`src/rtl/dual_issue_pair_scheduler.sv`:
```
// dual_issue_pair_scheduler: issues fetch pairs together, splitting those with intra-pair hazards into two single issues
module dual_issue_pair_scheduler #(
    parameter int PC_W  = 11,
    parameter int CNT_W = 16
) (
    input  logic             clk,
    input  logic             rst,
    input  logic             in_valid,
    output logic             in_ready,
    input  logic [31:0]      in_instr1,
    input  logic [31:0]      in_instr2,
    input  logic [PC_W-1:0]  in_pc,
    input  logic             stall_in,
    input  logic             flush,
    output logic             out_valid1,
    output logic             out_valid2,
    output logic [31:0]      out_instr1,
    output logic [31:0]      out_instr2,
    output logic [PC_W-1:0]  out_pc1,
    output logic [PC_W-1:0]  out_pc2,
    output logic [CNT_W-1:0] pair_count,
    output logic [CNT_W-1:0] split_count
);
    typedef enum logic {PAIR, HOLD} stateT;
    stateT state;
    logic [31:0] holdInstr;
    logic [PC_W-1:0] holdPc;
    logic [4:0] dest1, dest2;
    logic raw, conflict;

    // Destination register; zero doubles as "no write", which also makes writes to r0 harmless
    function automatic logic [4:0] destOf(input logic [31:0] i);
        logic [5:0] op;
        op = i[31:26];
        return op == 6'h00 ? (i[5:0] == 6'h08 ? 5'd0 : i[15:11]) :
               (op == 6'h2B || op == 6'h04 || op == 6'h05 || op == 6'h02) ? 5'd0 :
               op == 6'h03 ? 5'd31 : i[20:16];
    endfunction

    function automatic logic readsRs(input logic [31:0] i);
        return i[31:26] != 6'h02 && i[31:26] != 6'h03;
    endfunction

    function automatic logic readsRt(input logic [31:0] i);
        logic [5:0] op;
        op = i[31:26];
        return (op == 6'h00 && i[5:0] != 6'h08) || op == 6'h2B || op == 6'h04 || op == 6'h05;
    endfunction

    function automatic logic isMem(input logic [31:0] i);
        return i[31:26] == 6'h23 || i[31:26] == 6'h2B;
    endfunction

    function automatic logic isCtrl(input logic [31:0] i);
        logic [5:0] op;
        op = i[31:26];
        return op == 6'h04 || op == 6'h05 || op == 6'h02 || op == 6'h03 || (op == 6'h00 && i[5:0] == 6'h08);
    endfunction

    assign dest1 = destOf(in_instr1);
    assign dest2 = destOf(in_instr2);
    assign raw = (readsRs(in_instr2) && dest1 == in_instr2[25:21]) || (readsRt(in_instr2) && dest1 == in_instr2[20:16]);
    assign conflict = (dest1 != 5'd0 && (raw || dest1 == dest2)) || (isMem(in_instr1) && isMem(in_instr2)) || isCtrl(in_instr1);
    assign in_ready = state == PAIR && !stall_in && !flush;

    always_ff @(posedge clk) begin
        if (!rst) begin
            state       <= PAIR;
            holdInstr   <= '0;
            holdPc      <= '0;
            out_valid1  <= 1'b0;
            out_valid2  <= 1'b0;
            out_instr1  <= '0;
            out_instr2  <= '0;
            out_pc1     <= '0;
            out_pc2     <= '0;
            pair_count  <= '0;
            split_count <= '0;
        end else if (flush) begin
            state      <= PAIR;
            holdInstr  <= '0;
            holdPc     <= '0;
            out_valid1 <= 1'b0;
            out_valid2 <= 1'b0;
        end else if (!stall_in) begin
            if (state == HOLD) begin
                state      <= PAIR;
                out_valid1 <= 1'b1;
                out_valid2 <= 1'b0;
                out_instr1 <= holdInstr;
                out_instr2 <= '0;
                out_pc1    <= holdPc;
                out_pc2    <= '0;
                holdInstr  <= '0;
                holdPc     <= '0;
            end else if (in_valid) begin
                out_valid1 <= 1'b1;
                out_valid2 <= !conflict;
                out_instr1 <= in_instr1;
                out_instr2 <= conflict ? 32'd0 : in_instr2;
                out_pc1    <= in_pc;
                out_pc2    <= conflict ? '0 : in_pc + 1'b1;
                if (conflict) begin
                    state       <= HOLD;
                    holdInstr   <= in_instr2;
                    holdPc      <= in_pc + 1'b1;
                    split_count <= split_count + CNT_W'(split_count != '1);
                end else begin
                    pair_count <= pair_count + CNT_W'(pair_count != '1);
                end
            end else begin
                out_valid1 <= 1'b0;
                out_valid2 <= 1'b0;
            end
        end
    end
endmodule

```
`config.mk`:
```
export PLATFORM = asap7
export DESIGN_NAME = dual_issue_pair_scheduler
export DESIGN_NICKNAME = d
export VERILOG_FILES = /design/src/rtl/dual_issue_pair_scheduler.sv
export SDC_FILE = /design/constraint.sdc
export NUM_CORES = 1
export LEC_CHECK = 0
export BUFFER_PORTS_ARGS = -buffer_cell BUFx3_ASAP7_75t_R
export CORE_MARGIN = 1
export CORE_UTILIZATION = 50
export CORNER = TC
export DETAILED_ROUTE_END_ITERATION = 16
export PLACE_DENSITY = 0.77
export SLEW_MARGIN = 20
export SYNTH_ARGS = -nofsm -noshare
export SYNTH_HDL_FRONTEND = slang
export SYNTH_SLANG_ARGS = --single-unit
```
`constraint.sdc`:
```
# times in ps, capacitances in fF
create_clock -name clk -period 590 [get_ports clk]
set_input_delay 147.5 -clock clk [delete_from_list [all_inputs] [get_ports clk]]
set_output_delay 147.5 -clock clk [all_outputs]
set_load 5 [all_outputs]
```
==> qor.csv, run 1 <==
metric;value;unit
rsz0062_at_grt;false;
cts_tree;done;
vias_per_cell;7.45;
cts-htree-levels;4;
dp_hpwl;2000;um
core;231;um2
wl_per_cell;2.22;um
die_w;17.3;um
place_inst;1206;
drtIter0Drc;213;
max_freq;1880;MHz
maxSlewHeadroom;33.9;%
fin_ws;57.4;ps
finalCriticalPeriod;533;ps
wl_m3;1250;um
yosys_warnings;1;
cpMostUsedCell;BUFx3;
die_y;17.3;um
hold_violations;0;
drive_gt1_share;38.5;%
grt_util_m4;4.97;%
drt_wl_total;2740;um
worstMarginPinSlew;212;ps
yosysMostFrequentCell;INVx1;
initial_core_util;50.8;%
top_usage_layer;M2;
via_count;9226;
grt_pass1_wl;4260;um
grt_overflow_total;0;
portBuffers;200;
num_rows;56;
first_global_vias;8479;
grt_util_all_layers;10.9;%
use_m3;20.7;%
crit_required;664;ps
final_net_count;1193;
cts_hold_buf;0;
worstPathArrival;606;ps
postRouteAntennaNets;0;
hold_class;flop to flop;
cp_cell_sequence;BUFx3 > OR4x1 > NOR3x1 > AND2x2 > AO21x1 > OR5x1 > OA211x2 > AO221x1 > OAI21x1 > BUFx3 > INVx1 > AO21x2;
die_area;300;um2
gr-usage-m2;25.0;%
clkSinkCount;164;
drcViolationCount;0;
final-instance-count-excl-fill;1238;
yosys.area_share.simple;16.1;%
ys_ff_latch;164;
synth_xor_area_share;2.32;%
synth_cell_types;37;
syn_inst;921;
clk_pin_slew;16;ps
syn_to_final_growth;22.4;%
first_pass_iters;4;
antennaDiodeCount;0;
netlist_area;117;um2
synth_top_area_share;40.8;%
critical-path-max-stage-delay;57;ps
p_leak;0.138;uW
grt_max_degree;93;
end_kind;flop;
p_per_area;5500;nW/um2
insertion_delay;87;ps
wl_m2;1030;um
synth_area_leaders;DFFHQNx1, INVx1, OA211x2;
cts_buffer_depth;2;
asyncSetResetFlopFracSynth;0;%
synth_ff_type;DFFHQNx1;
place_congestion;0.590;
skew;7.23;ps
synth-compound-area-share;29.1;%
maxCapViolCount;0;
cp-start-kind;input port;
worst-setup-path-type;input port to flop;
crit_fanout;14;
status;finished clean;
synth_top_cell_by_area;DFFHQNx1;
place_ws;-18.5;ps
cts_inserted_buffers;17;
ir_drop;2.59;mV
setup_violations;0;
root_buffer;BUFx4;
pin_count;201;
synthAdderAreaFrac;0;%
synth_comb_area_leader;compound AO/OA/AOI/OAI gates;
synth-seq-area-share;40.8;%
synth_fp_nets;1001;
fin_crit_sh;90.3;%
cpMaxStageDelayCell;AO221x1;
synthTopCellsByCount;INVx1, DFFHQNx1, OA211x2;
cts_setup_buffers;0;
wl_m4;359;um
syn_area_per_cell;0.127;um2
cts.repair.resized;0;
timing.final.max_slew_violations;0;
layout by cell type (no fill, tap or decap), types with 7 or more instances in the layout:
| cell | synthesis | routed |
|---|---|---|
| BUFx3 | 4 | 233 |
| INVx1 | 197 | 196 |
| DFFHQNx1 | 164 | 163 |
| OA211x2 | 72 | 72 |
| AO32x1 | 70 | 70 |
| AOI211x1 | 46 | 46 |
| NAND2x1 | 41 | 41 |
| AND3x1 | 31 | 31 |
| AO21x1 | 31 | 31 |
| AND2x2 | 27 | 27 |
| OR3x1 | 26 | 26 |
| OR2x2 | 23 | 23 |
| OAI21x1 | 21 | 21 |
| OR4x1 | 17 | 17 |
| NOR2x1 | 17 | 17 |
| BUFx10 | 0 | 17 |
| OA21x2 | 13 | 13 |
| XNOR2x2 | 11 | 11 |
| AND4x1 | 7 | 7 |
routing by layer:
layer	vias up	share of wire, %
M1	3594	-
M6	0	0
M2	4895	38
M7	-	0
M5	0	3.6
M3	619	46
M4	118	13
worst paths after layout:
kind	start	end	slack (ps)	cells past startpoint
setup / recovery	in_instr1[30]	holdPc[7]$_SDFFE_PP0P_	57	12
hold / removal	split_count[15]$_SDFFE_PN0P_	split_count[15]$_SDFFE_PN0P_	56	1
setup reg to reg	pair_count[1]$_SDFFE_PN0P_	pair_count[8]$_SDFFE_PN0P_	186	10
hold reg to reg	split_count[15]$_SDFFE_PN0P_	split_count[15]$_SDFFE_PN0P_	56	1
logic make-up (layout without fill, tap and decap cells):
| family | count (synthesis) | count (layout) |
|---|---|---|
| AO/OA/AOI/OAI | 274 | 274 |
| buffers and inverters | 261 | 466 |
| AND/OR/NAND/NOR | 205 | 205 |
| flip-flops | 164 | 164 |
| XOR/XNOR | 17 | 17 |
metrics by stage:
step,TNS (ps),cell area (um2),util [%],hold WS [ps],total power [uW]
after floorplan,-0.149,117,-,54.6,428
after global placement,-152,136,59.1,56.1,466
after detailed placement,-369,136,59.1,57.0,467
after CTS,0,144,62.1,56.9,793
after global routing,0,144,62.1,58.7,807
final,0,144,62.1,56.3,790
layout make-up:
cell class,count,area (um2)
inverters,197,8.63
repair buffers,237,21.0
flip-flops and latches,164,47.9
fillers,1187,87.5
clock buffers,22,4.96
well taps,112,3.27
clock inverters,10,2.19
multi-input cells,496,55.7
flip-flops by register name (all words and copies together), names as in the netlist:
name / cells
holdInstr: 32
out_instr1: 32
out_instr2: 32
pair_count: 16
split_count: 16
holdPc: 11
out_pc1: 11
out_pc2: 11
out_valid1: 1
out_valid2: 1
state: 1
power breakdown:
group / internal, uW / switching [uW]
clock: 190 / 145
combinational: 48.2 / 60.1
sequential: 342 / 4.58
total: 580 / 210
critical path: cells and delay by family:
kind / cells / cell delay, ps
compound gates: 5 / 197
simple gates: 4 / 170
buf+inv: 3 / 87
Power figures use the tool's default switching activity.
==> run 2: changes to the inputs <==
--- a/config.mk
+++ b/config.mk
@@ -5,12 +5,13 @@
 export SDC_FILE = /design/constraint.sdc
 export NUM_CORES = 1
 export LEC_CHECK = 0
+export ABC_AREA = 1
 export BUFFER_PORTS_ARGS = -buffer_cell BUFx3_ASAP7_75t_R
 export CORE_MARGIN = 1
-export CORE_UTILIZATION = 50
+export CORE_UTILIZATION = 52
 export CORNER = TC
 export DETAILED_ROUTE_END_ITERATION = 16
-export PLACE_DENSITY = 0.77
+export PLACE_DENSITY = 0.78
 export SLEW_MARGIN = 20
 export SYNTH_ARGS = -nofsm -noshare
 export SYNTH_HDL_FRONTEND = slang
==> qor.csv, run 2 <==
metric;value;unit;change
cpMaxStageDelayCell;DFFHQNx3;;
fill_cells;1490;;+26%
finalCriticalPeriod;536;ps;+3.08 ps
die_y;18.6;um;+7.5%
synth_area_leaders;DFFHQNx1, OA21x2, NOR2x1;;
yosys_warnings;1;;unchanged
cts-htree-levels;4;;unchanged
most-common-layout-cells;BUFx3, INVx1, DFFHQNx1;;
syn_inst;1235;;+34%
postRouteAntennaNets;0;;unchanged
maxSlewHeadroom;23.4;%;-10 points
p_switching;232;uW;+11%
pwr-share-seq;42.3;%;-1.5 points
setup_violations;0;;unchanged
fin_util;61.8;%;-0.37 points
max_freq;1870;MHz;-0.57%
syn_area_per_cell;0.116;um2;-8.7%
cts_hold_buf;0;;unchanged
p_int;586;uW;+1.1%
cts.repair.resized;0;;unchanged
initial_core_util;52.6;%;+1.8 points
cp-start-kind;flop;;
drtIter0Drc;222;;+4.2%
cts_setup_buffers;0;;unchanged
p_clk_share;40.4;%;-2.0 points
status;finished clean;;
cts_tree;done;;
crit_required;443;ps;-221 ps
final_common_cell;BUFx3;;
wl_per_cell;1.97;um;-11%
cpMostUsedCell;BUFx3;;
path_buf_inv;3;;unchanged
synth-seq-area-share;33.3;%;-7.5 points
cp_cell_sequence;INVx1 > NOR2x1 > BUFx3 > BUFx3;;
core;273;um2;+18%
maxCapViolCount;0;;unchanged
cts_inserted_buffers;17;;unchanged
first_global_vias;9751;;+15%
portBuffers;200;;unchanged
power.total;818;uW;+3.6%
fin_ws;54.3;ps;-3.08 ps
register_area;47.9;um2;unchanged
worstPathArrival;388;ps;-218 ps
skew;6.78;ps;-0.453 ps
multi_input_area;81.0;um2;+45%
first_pass_iters;4;;unchanged
power.share.switching;28.4;%;+1.8 points
synth_top_area_share;33.3;%;-7.5 points
ir_drop;3.29;mV;+27%
worst-setup-path-type;flop to output port;;
via_count;10400;;+12%
end_kind;output port;;
vias_per_cell;6.73;;-9.6%
crit_fanout;21;;+7
fin_crit_sh;90.8;%;+0.52 points
synth_ff_type;DFFHQNx1;;
hold_violations;0;;unchanged
dp_hpwl;2220;um;+11%
insertion_delay;86;ps;about the same
p_leak;0.165;uW;+19%
asyncSetResetFlopFracSynth;0;%;unchanged
largestRegisters;holdInstr: 32 flops, out_instr1: 32 flops, out_instr2: 32 flops;;
critical-path-max-stage-delay;106;ps;+48 ps
drt_wl_total;3040;um;+11%
place_ws;11.7;ps;+30.1 ps
grt_util_all_layers;10.6;%;-0.30 points
holdWs;59.0;ps;+2.75 ps
antennaDiodeCount;0;;unchanged
root_buffer;BUFx4;;
grt_pass1_wl;4790;um;+12%
p_per_area;4850;nW/um2;-12%
synth_fp_nets;1315;;+31%
synth_cell_types;28;;-24%
syn_to_final_growth;17.4;%;
clkSinkCount;164;;unchanged
cts_buffer_depth;2;;unchanged
grt_overflow_total;0;;unchanged
synthTopCellsByCount;INVx1, DFFHQNx1, NOR2x1;;
clk_pin_slew;18;ps;about the same
combPwrFrac;17.3;%;+3.6 points
yosysMostFrequentCell;INVx1;;
pin_count;201;;unchanged
hold_class;flop to flop;;
synth_top_cell_by_area;DFFHQNx1;;
grt_max_degree;96;;+3.2%
num_rows;61;;+8.9%
rsz0062_at_grt;false;;
final_net_count;1484;;+24%
path_delay_family;buffers and inverters;;
drive_gt1_share;32.5;%;-6.0 points
ys_ff_latch;164;;unchanged
drcViolationCount;0;;unchanged
die_w;18.6;um;+7.5%
timing.final.max_slew_violations;0;;unchanged
die_area;347;um2;+16%
worstMarginPinSlew;245;ps;+33.4 ps
place_congestion;0.574;;-2.7%
tns;0;ps;unchanged
netlist_area;144;um2;+22%
[run 2: changes by cell type in the layout (fill, tap and decap cells not counted), moves of 70 or more]
cell	delta
OA211x2	-71
NOR2x1	+143
OA21x2	+129
AOI21x1	+74
NAND2x1	+81
AO32x1	-70
[run 2: area by class of cell]
cell class	count	area share, %
Clock buffer	22	2.89
Clock inverter	10	1.38
Inverter	206	5.38
Multi-Input combinational cell	796	48.0
Sequential cell	164	28.4
Tap cell	122	2.11
Timing Repair Buffer	219	11.8
[run 2: layer usage]
layer  part of all wire, %  global-route usage, %  up-vias  routed length [um]
M1                       -                      -     4237                   -
M3                      47                   21.0      512                1420
M5                     3.6                   2.76        0                 110
M4                     8.9                   3.02      124                 270
M6                       0                      0        0                   0
M7                       0                      0        -                   0
M2                      41                   25.1     5492                1240
[run 2: kinds of logic (layout without fill, tap and decap cells)]
group | Yosys count | in the layout | synth area share (%)
buffers and inverters | 275 | 457 | 10.3
xor gates and xnor gates | 37 | 37 | 4.13
and+or+nand+nor | 439 | 439 | 29.0
DFF | 164 | 164 | 33.3
AOI/OAI and AO/OA | 320 | 320 | 23.3
[run 2: metrics by stage]
stage / instances / instance area [um2]
final: 1539 / 169
after global routing: 1539 / 169
after CTS: 1537 / 168
after detailed placement: 1505 / 161
after global placement: 1505 / 161
after floorplan: 1235 / 144
[run 2: final timing paths]
check        cells past startpoint                        start                           to  slack [ps]
max                              4           state$_SDFFE_PP0N_                     in_ready          54
max reg2reg                      6           state$_SDFFE_PP0N_   pair_count[1]$_SDFFE_PN0P_         148
min                              1  split_count[3]$_SDFFE_PN0P_  split_count[3]$_SDFFE_PN0P_          59
min reg2reg                      1  split_count[3]$_SDFFE_PN0P_  split_count[3]$_SDFFE_PN0P_          59
[run 2: power groups by stage]
stage	Clock [uW]	Sequential, uW	Combinational (uW)
2_1_floorplan	0	358	103
3_3_place_gp	0	358	140
3_5_place_dp	0	358	141
4_1_cts	334	347	141
5_1_grt	343	346	147
6_report	331	346	141
==> run 3: changes to the inputs <==
--- a/config.mk
+++ b/config.mk
@@ -7,10 +7,13 @@
 export LEC_CHECK = 0
 export ABC_AREA = 1
 export BUFFER_PORTS_ARGS = -buffer_cell BUFx3_ASAP7_75t_R
-export CORE_MARGIN = 1
-export CORE_UTILIZATION = 52
+export CELL_PAD_IN_SITES_DETAIL_PLACEMENT = 0
+export CELL_PAD_IN_SITES_GLOBAL_PLACEMENT = 1
+export CORE_MARGIN = 1.5
+export CORE_UTILIZATION = 40
 export CORNER = TC
 export DETAILED_ROUTE_END_ITERATION = 16
+export GPL_TIMING_DRIVEN = 0
 export PLACE_DENSITY = 0.78
 export SLEW_MARGIN = 20
 export SYNTH_ARGS = -nofsm -noshare
==> qor.csv, run 3 (same netlist as run 2, synthesis figures left out) <==
metric;value;unit;change
cts-htree-levels;4;;unchanged
crit_required;658;ps;+215 ps
cts_hold_buf;0;;unchanged
drtIter0Drc;156;;-30%
cp-start-kind;input port;;
max_freq;1850;MHz;-0.96%
cts.repair.resized;0;;unchanged
dp_hpwl;2890;um;+30%
power.total;815;uW;-0.45%
status;finished clean;;
ir_drop;1.89;mV;-43%
portBuffers;196;;-2.0%
hold_violations;0;;unchanged
worst-setup-path-type;input port to flop;;
num_rows;69;;+13%
drive_gt1_share;34.2;%;+1.8 points
fin_crit_sh;91.7;%;+0.88 points
antennaDiodeCount;0;;unchanged
end_kind;flop;;
maxCapViolCount;0;;unchanged
die_area;482;um2;+39%
pin_count;201;;unchanged
drt_wl_total;3650;um;+20%
cts_tree;done;;
hold_class;flop to flop;;
most-common-layout-cells;INVx1, BUFx3, DFFHQNx1;;
fill_cells;1972;;+32%
first_pass_iters;4;;unchanged
timing.final.max_slew_violations;0;;unchanged
syn_to_final_growth;18.8;%;
wl_m3;1620;um;+15%
die_y;22.0;um;+18%
largestRegisters;holdInstr: 32 flops, out_instr1: 32 flops, out_instr2: 32 flops;;
first_global_vias;9886;;+1.4%
cts_buffer_depth;2;;unchanged
cts_inserted_buffers;17;;unchanged
grt_pass1_wl;5470;um;+14%
cts_setup_buffers;0;;unchanged
final_area;171;um2;+1.2%
initial_core_util;40.8;%;-12 points
crit_fanout;10;;-52%
final_net_count;1530;;+3.1%
clkSinkCount;164;;unchanged
finalCriticalPeriod;541;ps;+5.21 ps
final_common_cell;INVx1;;
root_buffer;BUFx4;;
register_area;47.8;um2;about the same
core;352;um2;+29%
via_count;10800;;+4.2%
place_congestion;0.554;;-3.4%
final-instance-count-excl-fill;1599;;+3.9%
rsz0062_at_grt;false;;
grt_util_all_layers;9.08;%;-1.5 points
worstPathArrival;609;ps;+221 ps
fin_util;48.5;%;-13 points
vias_per_cell;6.75;;+0.26%
wl_m4;281;um;+4.1%
wl_m2;1590;um;+28%
holdWs;60.7;ps;+1.63 ps
grt_overflow_total;0;;unchanged
skew;6.95;ps;+0.165 ps
drcViolationCount;0;;unchanged
p_leak;0.168;uW;+2.1%
multi_input_area;81.0;um2;unchanged
worstMarginPinSlew;104;ps;-141 ps
grt_max_degree;17;;-82%
place_inst;1569;;+4.3%
p_per_area;4770;nW/um2;-1.6%
setup_violations;0;;unchanged
insertion_delay;89;ps;+3 ps
postRouteAntennaNets;0;;unchanged
placed_cell_area;165;um2;+2.4%
die_w;22.0;um;+18%
wl_per_cell;2.28;um;+16%
maxSlewHeadroom;67.6;%;+44 points
clk_pin_slew;17;ps;about the same
run 3: critical path, cell delays in order:
cell	delay, ps
BUFx3	20
NOR2x2	22
NAND2x1	40
NOR2x1	37
NAND2x1	22
NOR2x1	25
AOI21x1	32
XOR2x2	35
NAND3x1	18
NOR2x1	20
NOR2x1	16
AOI21x1	16
NOR2x1	42
BUFx2	49
AND3x1	33
OA21x2	22
run 3: final timing paths:
check,cells past startpoint,endpoint,slack [ps],from
setup / recovery,16,out_instr2[6]$_SDFFE_PN0P_,49,in_instr1[30]
hold / removal,1,split_count[3]$_SDFFE_PN0P_,61,split_count[3]$_SDFFE_PN0P_
setup reg to reg,13,pair_count[14]$_SDFFE_PN0P_,172,pair_count[11]$_SDFFE_PN0P_
hold reg to reg,1,split_count[3]$_SDFFE_PN0P_,61,split_count[3]$_SDFFE_PN0P_
run 3: per-layer routing:
layer,up-vias,share of wire [%],GRT usage [%]
M6,0,0,0
M2,5787,44,21.9
M7,-,0,0
M3,550,44,16.7
M4,133,7.7,2.87
M5,0,4.3,2.93
M1,4327,-,-
run 3: where the power goes:
part           leakage (uW)  internal (uW)  switching, uW  total, uW
combinational         0.124           60.9           85.2        146
clock               0.00841            186            137        322
sequential           0.0362            342           4.35        346
run 3: layout make-up:
| class | instances | share of cell area [%] |
|---|---|---|
| multi-input combinational | 796 | 47.5 |
| clock inverter | 6 | 0.478 |
| timing repair buffer | 196 | 10.0 |
| tap | 138 | 2.36 |
| inverter | 206 | 5.29 |
| clock buffer | 24 | 2.98 |
| buffer | 69 | 3.38 |
| sequential | 164 | 28.0 |
run 3: through the flow:
| step | TNS, ps | setup slack [ps] |
|---|---|---|
| finish | 0 | 49.1 |
| global route | 0 | 35.7 |
| global placement | -2747 | -33.9 |
| detailed placement | -2816 | -35.5 |
| floorplan | 0 | 38.4 |
| CTS | 0 | 56.9 |
